==> src/rtl/nibble_serializer.sv <==
// Parallel-in, serial-out frame transmitter: start bit, LSB-first data bits,
// optional even parity, stop bit, each held CLKS_PER_BIT clock cycles.
module nibble_serializer #(
    parameter int DATA_WIDTH   = 4,
    parameter int CLKS_PER_BIT = 4,
    parameter int PARITY_EN    = 1
) (
    input  logic                  clock,
    input  logic                  reset,
    input  logic [DATA_WIDTH-1:0] data_input,
    input  logic                  data_valid,
    output logic                  data_ready,
    output logic                  serial_out,
    output logic                  busy,
    output logic                  done
);

    localparam int CNT_W = (CLKS_PER_BIT > 1) ? $clog2(CLKS_PER_BIT) : 1;
    localparam int IDX_W = $clog2(DATA_WIDTH + 1);

    typedef enum logic [2:0] {
        IDLE,
        START,
        DATA,
        PARITY,
        STOP
    } state_t;

    state_t                state;
    state_t                state_next;
    logic [CNT_W-1:0]      clk_cnt;
    logic [IDX_W-1:0]      bit_idx;
    logic [DATA_WIDTH-1:0] shreg;
    logic [DATA_WIDTH-1:0] shifted;
    logic                  parity_bit;
    logic                  line_next;
    logic                  done_next;
    logic                  accept;
    logic                  bit_end;
    logic                  last_bit;

    assign data_ready = (state == IDLE) && reset;
    assign accept     = data_ready && data_valid;
    assign busy       = (state != IDLE);
    assign bit_end    = (clk_cnt == CNT_W'(CLKS_PER_BIT - 1));
    assign last_bit   = (bit_idx == IDX_W'(DATA_WIDTH - 1));
    assign shifted    = shreg >> 1;

    always_ff @(posedge clock or negedge reset) begin
        if (!reset) begin
            state <= IDLE;
        end else begin
            state <= state_next;
        end
    end

    // Line level is computed one cycle ahead so serial_out is a clean register.
    always_comb begin
        state_next = state;
        line_next  = serial_out;
        done_next  = 1'b0;
        unique case (state)
            IDLE: begin
                line_next = 1'b1;
                if (accept) begin
                    state_next = START;
                    line_next  = 1'b0;
                end
            end
            START: begin
                if (bit_end) begin
                    state_next = DATA;
                    line_next  = shreg[0];
                end
            end
            DATA: begin
                if (bit_end) begin
                    if (!last_bit) begin
                        line_next = shifted[0];
                    end else if (PARITY_EN != 0) begin
                        state_next = PARITY;
                        line_next  = parity_bit;
                    end else begin
                        state_next = STOP;
                        line_next  = 1'b1;
                    end
                end
            end
            PARITY: begin
                if (bit_end) begin
                    state_next = STOP;
                    line_next  = 1'b1;
                end
            end
            STOP: begin
                if (bit_end) begin
                    state_next = IDLE;
                    line_next  = 1'b1;
                    done_next  = 1'b1;
                end
            end
            default: begin
                state_next = IDLE;
                line_next  = 1'b1;
            end
        endcase
    end

    always_ff @(posedge clock or negedge reset) begin
        if (!reset) begin
            serial_out <= 1'b1;
            done       <= 1'b0;
            clk_cnt    <= '0;
            bit_idx    <= '0;
            shreg      <= '0;
            parity_bit <= 1'b0;
        end else begin
            serial_out <= line_next;
            done       <= done_next;

            if (state == IDLE || bit_end) begin
                clk_cnt <= '0;
            end else begin
                clk_cnt <= clk_cnt + CNT_W'(1);
            end

            if (state != DATA) begin
                bit_idx <= '0;
            end else if (bit_end) begin
                bit_idx <= bit_idx + IDX_W'(1);
            end

            if (accept) begin
                shreg      <= data_input;
                parity_bit <= ^data_input;
            end else if (state == DATA && bit_end) begin
                shreg <= shifted;
            end
        end
    end

endmodule

==> config.mk <==
export PLATFORM = asap7
export DESIGN_NAME = nibble_serializer
export DESIGN_NICKNAME = d
export VERILOG_FILES = /design/src/rtl/nibble_serializer.sv
export SDC_FILE = /design/constraint.sdc
export NUM_CORES = 1
export LEC_CHECK = 0
export ABC_AREA = 1
export BUFFER_PORTS_ARGS = -buffer_cell BUFx2_ASAP7_75t_R
export CORE_AREA = 1 1 6.1 6.3
export CORNER = TC
export CTS_CLUSTER_SIZE = 30
export DETAILED_ROUTE_END_ITERATION = 16
export DIE_AREA = 0 0 7.1 7.3
export GPL_TIMING_DRIVEN = 0
export PLACE_DENSITY = 0.79
export SLEW_MARGIN = 20
export SYNTH_ARGS = -nofsm -noshare
export SYNTH_HDL_FRONTEND = slang
export SYNTH_SLANG_ARGS = --single-unit
==> constraint.sdc <==
# times in ps, capacitances in fF
create_clock -name clock -period 260 [get_ports clock]
set_clock_uncertainty 5 [all_clocks]
set_input_delay 13 -clock clock [delete_from_list [all_inputs] [get_ports clock]]
set_output_delay 13 -clock clock [all_outputs]
set_load 1 [all_outputs]
==> qor.txt, run 1 <==
M4 wire length -> 13 um
Max rail drop VDD -> 0.0106 V
Clock Tree Root -> BUFx2
Worst EP required -> 285 ps
Min setup slack post-route -> 9.56 ps
Gate Count Post-Synth -> 95
Avg WL per Cell -> 1.25 um
HP Class -> in2reg
CTS Buf Count -> 3
Die H -> 7.30 um
Total gr overflow -> 0
Vias in the first global route -> 920
Maxcap violations -> 0
CTS H-Tree Depth -> 1
Placed cell count -> 157
Setup crit end kind -> register
Final instance area -> 17.4 um2
Worst Path Buf+Inv -> 2
CP Launch Type -> register
Final Non-Filler Cells -> 171
Distinct cell type count after synthesis -> 25
Worst-Skew Late Latency -> 43 ps
GP Congestion -> 0.475
Final WL -> 214 um
Synthesized area -> 13.8 um2
M3 routed WL -> 119 um
Worst path slowest cell -> DFFASRHQNx1
Register area share after synthesis -> 41.3%
Pleak -> 11.6 nW
Fraction of layout cells with a size suffix above 1 -> 36.8%
RSZ-0062 raised after global routing -> no
CP top delay family -> simple AND/OR/NAND/NOR gates
Most Frequent Cell on Critical Path -> NAND2x2
Cell Rows -> 19
Die X -> 7.10 um
Final Slew Violations -> 0
Achievable Freq -> 3990 MHz
CTS sink cnt -> 15
Starting Density -> 53.4%
Synth warn -> 1
First-pass GRT wire length -> 390 um
Worst-Margin Slew -> 66.4 ps
Number of antenna diodes -> 0
Status -> finished clean
Drt drc -> 0
PortBufs -> 10
Gr usage total -> 6.03%
Period minus WS final -> 250 ps
Placed instance area -> 16.2 um2
Deepest clock path buffer count -> 2
Post-synth top area cell -> DFFASRHQNx1
Area contributors post-synth -> DFFASRHQNx1, OAI21x1, AOI21x1
Area grow syn2layout -> 26.3%
Largest net degree at the start of global routing -> 16
Cell Pwr Density -> 21800 nW/um2
Slew HR -> 79.3%
Vias per inst -> 5.26
Top sig layer -> M5
Drt pass-1 iters -> 2
Vias -> 899
CTS tree -> built
Total Neg Setup Slack -> 0 ps
Post-synth top area share -> 41.3%
Nets -> 141
Pre-CTS WS -> -6.21 ps
Clk pin slew, worst setup/hold paths -> 26 ps
Die area -> 51.8 um2
# IOs -> 11
M2 wire length -> 70 um
Crit path largest cell delay -> 72 ps
Critical path cell sequence -> BUFx12f > NAND3x2 > NOR2x2 > NAND2x2 > NAND2x2 > OAI22x1 > BUFx2
Hpwl dp -> 166 um
Crit-path max FO -> 9
Core Region -> 25.8 um2
Yosys reg bits -> 15
CP arrival -> 275 ps
CP Class -> reg2reg
Final Setup Violations -> 0
Synthesized area per cell -> 0.145 um2
Antenna Violating Nets Remaining -> 0
Drt first-iter violations -> 12
Fin. Hold Viols -> 0
Final period util -> 96.3%
-- sequential cells by signal, indices dropped and copies added (netlist names) --
| register | cells |
|---|---|
| bit_idx | 3 |
| parity_bit | 1 |
| clk_cnt | 2 |
| done | 1 |
| state | 3 |
| shreg | 4 |
| serial_out | 1 |
-- through the flow --
stage | hold WS [ps] | power, W | util (%)
CTS | 0.624 | 0.000378 | 66.9
finish | 1.64 | 0.000379 | 67.5
detailed placement | 18.9 | 0.000335 | 62.9
global placement | 18.6 | 0.000331 | 62.9
floorplan | -18.7 | 0.000308 | -
global route | 0.350 | 0.000396 | 67.5
-- synth_stat cells --
cell          n
BUFx12f       1
NOR2x1        7
AND4x2        1
AO21x1        1
NAND2x2       3
NAND3x2       1
OAI21x1      10
AND3x1        1
NAND2x1       6
OR3x1         2
INVx3         1
DFFASRHQNx1  15
OA21x2        4
TIEHIx1       1
AO22x1        1
OAI22x1       1
XOR2x2        4
AO21x2        1
OR2x2         1
BUFx6f        1
AND2x2        5
NAND3x1       2
AOI21x1       8
NOR2x2        1
INVx1        16
-- power breakdown --
part	switching, W	leakage, nW	internal, W
combinational	0.000124	8.89	0.000101
sequential	0.0000208	2.46	0.0000975
clock	0.0000207	0.273	0.0000156
total	0.000166	11.6	0.000214
-- layout by cell type (no fill, tap or decap), drive strengths merged --
cell type / count
OR2: 1
INV: 17
OA21: 4
DFFASRHQN: 15
OAI21: 10
XOR2: 4
AO22: 1
NOR2: 8
OR3: 2
NAND2: 9
AND3: 1
NAND3: 3
AOI21: 8
BUF: 26
AO21: 2
AND4: 1
TIEHI: 15
OAI22: 1
AND2: 5
-- layer usage --
metal	track usage [%]	vias up
M4	1.54	17
M7	0	-
M5	2.82	0
M1	-	360
M2	11.2	485
M3	13.7	37
M6	0	0
-- worst register-to-register path, delay by kind of cell, from the launching register on --
family	cells	stage delay [ps]
AOI/OAI and AO/OA	1	14
DFF	1	72
and+or+nand+nor	4	96
buffers and inverters	2	50
-- path summary, 6_finish.rpt --
| check | from | to | slack, ps | cells past startpoint |
|---|---|---|---|---|
| hold / removal | data_valid | shreg[1] | 2 | 4 |
| setup reg to reg | state[0] | shreg[3] | 10 | 7 |
| max in group asynchronous | reset | serial_out | 206 | 3 |
| hold reg to reg | shreg[2] | shreg[2] | 50 | 1 |
| min in group asynchronous | reset | done | 2 | 3 |
| setup / recovery | state[0] | shreg[3] | 10 | 7 |
-- cell type report --
class / count / area, um2
sequential: 15 / 5.69
fill: 137 / 8.38
buffer: 2 / 0.408
clock buffer: 4 / 0.292
tap: 38 / 1.11
inverter: 17 / 0.773
tie: 15 / 0.656
timing repair buffer: 20 / 1.55
multi-input combinational: 60 / 6.91
-- repair_timing --
action                                  CTS  global route
endpoints found under the setup margin    1             2
endpoints found under the hold margin    19             0
hold buffers                              8             0
setup buffers                             1             1
resized for setup                         0             1
pin swaps                                 0             1
-- logic make-up (layout without fill, tap and decap cells) --
kind of cell / count (synthesis) / count (layout) / share of synthesized area [%]
other cells: 1 / 15 / 0.318
xor+xnor: 4 / 4 / 4.66
simple gates: 30 / 30 / 23.5
flops: 15 / 15 / 41.3
compound gates: 26 / 26 / 21.6
buf+inv: 19 / 43 / 8.58
(Power assumes the default switching activity.)
==> inputs of run 2 (changes only) <==
CORE_AREA = 1 1 6.5 6.7   (was 1 1 6.1 6.3)
DIE_AREA = 0 0 7.5 7.7   (was 0 0 7.1 7.3)
PLACE_DENSITY = 0.7   (was 0.79)
==> run 2 against run 1 <==
Sequential power is essentially flat. Routed wire length is 2.8% higher. Worst hold slack got worse by 1.5 ps. Clock-buffer cell count unchanged. Cell count rose by 3.5%. Clock power rose by 3%. Register-to-register slack better by 2 ps. Die area grew 11%. Via count fell by 0.44%. Non-clock buffer count up 4. Highest routed layer unchanged.
==> qor.txt, run 2 (synthesis gave the netlist of run 1 again) <==
P_sw -> 0.000167 W
Crit path largest cell delay -> 70 ps
Die X -> 7.50 um
Clk pin slew, worst setup/hold paths -> 27 ps
Nets -> 145
Worst path slowest cell -> DFFASRHQNx1
Antenna Violating Nets Remaining -> 0
Worst EP required -> 283 ps
Most frequent cells in the layout -> BUFx2, INVx1, DFFASRHQNx1, TIEHIx1, OAI21x1
Min setup slack post-route -> 11.8 ps
Status -> finished clean
Pre-CTS WS -> -7.34 ps
FILL cells -> 162
First-pass GRT wire length -> 388 um
Worst Path Buf+Inv -> 2
CP Class -> reg2reg
Pint -> 0.000218 W
Share of power burned in registers -> 30.7%
Min Hold Slack -> 0.121 ps
PortBufs -> 10
Drt first-iter violations -> 0
Final Setup Violations -> 0
CP top delay family -> simple AND/OR/NAND/NOR gates
Slew HR -> 78.5%
Total gr overflow -> 0
CTS sink cnt -> 15
Worst-Skew Late Latency -> 43 ps
Fraction of layout cells with a size suffix above 1 -> 38.7%
HP Class -> in2async
# IOs -> 11
Cell Pwr Density -> 21600 nW/um2
Vias per inst -> 5.06
Deepest clock path buffer count -> 2
Final WL -> 220 um
Pleak -> 12.5 nW
Area grow syn2layout -> 29.7%
Sw Share -> 43.4%
Clock Tree Root -> BUFx2
Cell Rows -> 20
CTS H-Tree Depth -> 1
Proportion of power drawn by combinational gates -> 59.5%
Vias in the first global route -> 903
Period minus WS final -> 248 ps
Number of antenna diodes -> 0
Avg WL per Cell -> 1.24 um
Overall Power -> 0.000385 W
Final period util -> 95.5%
Die H -> 7.70 um
Vias -> 895
Most Frequent Cell on Critical Path -> NAND2x2
RSZ-0062 raised after global routing -> no
Core Region -> 29.5 um2
Setup crit end kind -> register
Die area -> 57.8 um2
Max reg flops -> 4
Drt pass-1 iters -> 1
Most flops, register -> shreg
Achievable Freq -> 4030 MHz
Leading cell type in the layout, fill and taps excluded -> BUFx2
Biggest regs -> shreg: 4 flops, bit_idx: 3 flops, state: 3 flops
CP Launch Type -> register
Max rail drop VDD -> 0.00934 V
Starting Density -> 46.7%
Util after Layout -> 60.6%
CTS tree -> built
CP arrival -> 271 ps
Worst-Margin Slew -> 68.9 ps
GP Congestion -> 0.480
Maxcap violations -> 0
Crit-path max FO -> 6
Hpwl dp -> 162 um
CTS Buf Count -> 3
Drt drc -> 0
Clock power frac -> 9.7%
Largest net degree at the start of global routing -> 16
Gr usage total -> 5.24%
Fin. Hold Viols -> 0
Critical path cell sequence -> BUFx6f > NAND3x2 > NOR2x2 > NAND2x2 > NAND2x2 > OAI22x1 > BUFx2
Final Slew Violations -> 0
==> run 2: changes by cell type in the layout (fill, tap and decap cells not counted) <==
cell    previous run  this run
BUFx6f             2         3
BUFx3              1         4
==> run 2: final timing paths <==
path                            cells after the start         end  slack, ps     startpoint
worst max-delay path                                7    shreg[3]         12       state[2]
worst min-delay path                                3    state[2]        0.1          reset
worst max register to register                      7    shreg[3]         12       state[2]
worst min register to register                      1    shreg[2]         50       shreg[2]
max in group asynchronous                           3  serial_out        207          reset
min in group clock                                  4    shreg[0]          1  data_input[0]
==> run 2: metrics by stage <==
step	cell area (um2)	TNS, ps	instances
global route	17.8	0	177
global placement	16.3	-5.51	159
finish	17.8	0	177
floorplan	14.4	0	109
detailed placement	16.3	-7.34	159
CTS	17.4	0	173
==> run 2: worst register-to-register path: stages, from the launching register on <==
cell         delay [ps]
DFFASRHQNx1          70
BUFx6f               27
NAND3x2              28
NOR2x2               20
NAND2x2              28
NAND2x2              19
OAI22x1              15
BUFx2                22
==> run 2: repair_timing <==
action / CTS / global route
gates cloned: 0 / 0
setup endpoints to repair: 1 / 2
pin swaps: 0 / 3
setup buffers: 2 / 4
hold buffers: 8 / 0
gates resized for setup: 0 / 1
hold endpoints to repair: 19 / 0
==> run 2: final cells by class <==
class	instances	area [um2]	share of cell area [%]
Multi-Input combinational cell	60	6.91	38.7
Tap cell	40	1.17	6.54
Buffer	2	0.408	2.29
Sequential cell	15	5.69	31.9
Inverter	17	0.773	4.33
Tie cell	15	0.656	3.68
Timing Repair Buffer	24	1.95	10.9
Clock buffer	4	0.292	1.63
==> run 2: power groups by stage <==
stage          Clock [W]  Sequential, W  Combinational, W
3_3_place_gp           0       0.000122          0.000210
2_1_floorplan          0       0.000120          0.000187
5_1_grt        0.0000399       0.000120          0.000242
3_5_place_dp           0       0.000123          0.000211
4_1_cts        0.0000381       0.000119          0.000223
6_report       0.0000374       0.000118          0.000229
==> run 2: layer usage <==
layer	up-vias	track usage [%]	routed length [um]	share of wire (%)
M7	-	0	0	0
M6	0	0	0	0
M5	0	2.52	10	4.5
M4	14	1.13	6	2.7
M3	29	11.3	119	54
M2	484	10.5	83	38
M1	368	-	-	-
==> inputs of run 3 (changes only) <==
PLACE_DENSITY = default   (was 0.7)
PLACE_DENSITY_LB_ADDON = 0.25   (was default)
==> run 3 against run 2 <==
The run now ends with hold timing unresolved. Via count fell by 0.34%. Routed wire length decreased by 9.5%. Combinational power down 3%. Power is 2.0% lower. Die area unchanged. Fmax down 1.7%. First-iteration DRC count up 12. Sequential power about the same. Sequential share of layout area up 0.72 points. Clock power fell by 3%. Worst hold slack lost 0.51 ps. Non-clock buffer count shrank 4. Largest power group unchanged.
==> qor.txt, run 3 (synthesis gave the netlist of run 1 again) <==
Crit path largest cell delay -> 72 ps
Fraction of layout cells with a size suffix above 1 -> 36.8%
Area grow syn2layout -> 26.8%
Vias in the first global route -> 870
Final Non-Filler Cells -> 173
Final WL -> 199 um
Pint -> 0.000214 W
Drt first-iter violations -> 12
Pleak -> 11.7 nW
Cell Pwr Density -> 21600 nW/um2
Max rail drop VDD -> 0.0113 V
Biggest regs -> shreg: 4 flops, bit_idx: 3 flops, state: 3 flops
Achievable Freq -> 3960 MHz
Clk pin slew, worst setup/hold paths -> 26 ps
CTS tree -> built
Slew HR -> 79.2%
Avg WL per Cell -> 1.15 um
Drt pass-1 iters -> 2
Leading cell type in the layout, fill and taps excluded -> BUFx2
Deepest clock path buffer count -> 2
Worst path slowest cell -> DFFASRHQNx1
Maxcap violations -> 0
Setup crit end kind -> register
Proportion of power drawn by combinational gates -> 58.8%
CTS H-Tree Depth -> 1
CTS sink cnt -> 15
GP Congestion -> 0.460
Clock Tree Root -> BUFx2
Share of power burned in registers -> 31.6%
Die H -> 7.70 um
Starting Density -> 46.7%
PortBufs -> 10
Final Slew Violations -> 0
CP Class -> reg2reg
Status -> finished, violations left
FILL cells -> 159
Min Hold Slack -> -0.388 ps
Hpwl dp -> 157 um
Most frequent cells in the layout -> BUFx2, INVx1, DFFASRHQNx1, TIEHIx1, OAI21x1
Period minus WS final -> 253 ps
Vias per inst -> 5.16
Final period util -> 97.1%
Worst-Skew Late Latency -> 42 ps
Critical path cell sequence -> BUFx12f > NAND3x2 > NOR2x2 > NAND2x2 > NAND2x2 > OAI22x1 > BUFx2
P_sw -> 0.000163 W
HP Class -> in2reg
RSZ-0062 raised after global routing -> no
Worst-Margin Slew -> 66.6 ps
CP Launch Type -> register
First-pass GRT wire length -> 352 um
# IOs -> 11
Die X -> 7.50 um
Most Frequent Cell on Critical Path -> NAND2x2
Pre-CTS WS -> -3.10 ps
Number of antenna diodes -> 0
Final Setup Violations -> 0
Fin. Hold Viols -> 1
Failing checks -> hold timing
Crit-path max FO -> 9
Nets -> 141
Gr usage total -> 4.71%
Most flops, register -> shreg
Worst EP required -> 282 ps
Sw Share -> 43.2%
Max reg flops -> 4
Min setup slack post-route -> 7.44 ps
Drt drc -> 0
Total gr overflow -> 0
Core Region -> 29.5 um2
Placed cell count -> 159
Die area -> 57.8 um2
Placed instance area -> 16.3 um2
CP arrival -> 274 ps
CTS Buf Count -> 3
Largest net degree at the start of global routing -> 16
Final instance area -> 17.5 um2
Antenna Violating Nets Remaining -> 0
Vias -> 892
Cell Rows -> 20
Clock power frac -> 9.6%
[run 3: cell types whose count changed in the layout (fill, tap and decap cells not counted), sizes merged]
cell,change
BUF,-4
[run 3: power groups by stage]
stage	Combinational (W)	Sequential, W	Clock [W]
2_1_floorplan	0.000187	0.000120	0
3_3_place_gp	0.000209	0.000122	0
3_5_place_dp	0.000211	0.000123	0
4_1_cts	0.000220	0.000120	0.0000370
5_1_grt	0.000234	0.000121	0.0000387
6_report	0.000222	0.000119	0.0000362
[run 3: cell type report]
cell class | count | area [um2] | share of cell area, %
plain buffers | 2 | 0.408 | 2.34
clock buffers | 4 | 0.292 | 1.67
inverters | 17 | 0.773 | 4.43
multi-input cells | 60 | 6.91 | 39.6
flip-flops and latches | 15 | 5.69 | 32.6
well taps | 40 | 1.17 | 6.68
tie cells | 15 | 0.656 | 3.76
repair buffers | 20 | 1.56 | 8.94
[run 3: final timing paths]
kind / start / endpoint / slack, ps / depth (start not counted)
setup / recovery: state[0] / shreg[3] / 7 / 7
max in group asynchronous: reset / serial_out / 207 / 3
hold reg to reg: shreg[2] / shreg[2] / 50 / 1
setup reg to reg: state[0] / shreg[3] / 7 / 7
min in group asynchronous: reset / shreg[0] / 2 / 3
hold / removal: data_valid / shreg[1] / -0.4 / 4
[run 3: what timing repair did]
item                                   in CTS  in global routing
endpoints found under the hold margin      19                  0
setup endpoints to repair                   1                  2
setup buffers                               1                  2
hold buffers                                7                  0
gates resized for setup                     0                  1
pin swaps                                   0                  2
[run 3: per-stage QoR]
stage          util [%]  total power, W  TNS [ps]
2_1_floorplan         -        0.000308         0
4_1_cts            58.5        0.000377         0
6_report           59.3        0.000377         0
5_1_grt            59.3        0.000394         0
3_5_place_dp       55.2        0.000334     -3.10
3_3_place_gp       55.2        0.000331     -3.74
[run 3: critical path, delay by kind of cell, from the launching register on]
| kind | cells | cell delay, ps |
|---|---|---|
| compound gates | 1 | 14 |
| buf+inv | 2 | 49 |
| flops | 1 | 72 |
| simple gates | 4 | 93 |
[run 3: per-layer routing]
| layer | track usage [%] | vias to the layer above | routed length [um] |
|---|---|---|---|
| M1 | - | 360 | - |
| M4 | 1.20 | 14 | 5 |
| M2 | 9.76 | 496 | 77 |
| M3 | 9.46 | 22 | 105 |
| M7 | 0 | - | 0 |
| M6 | 0 | 0 | 0 |
| M5 | 2.67 | 0 | 11 |
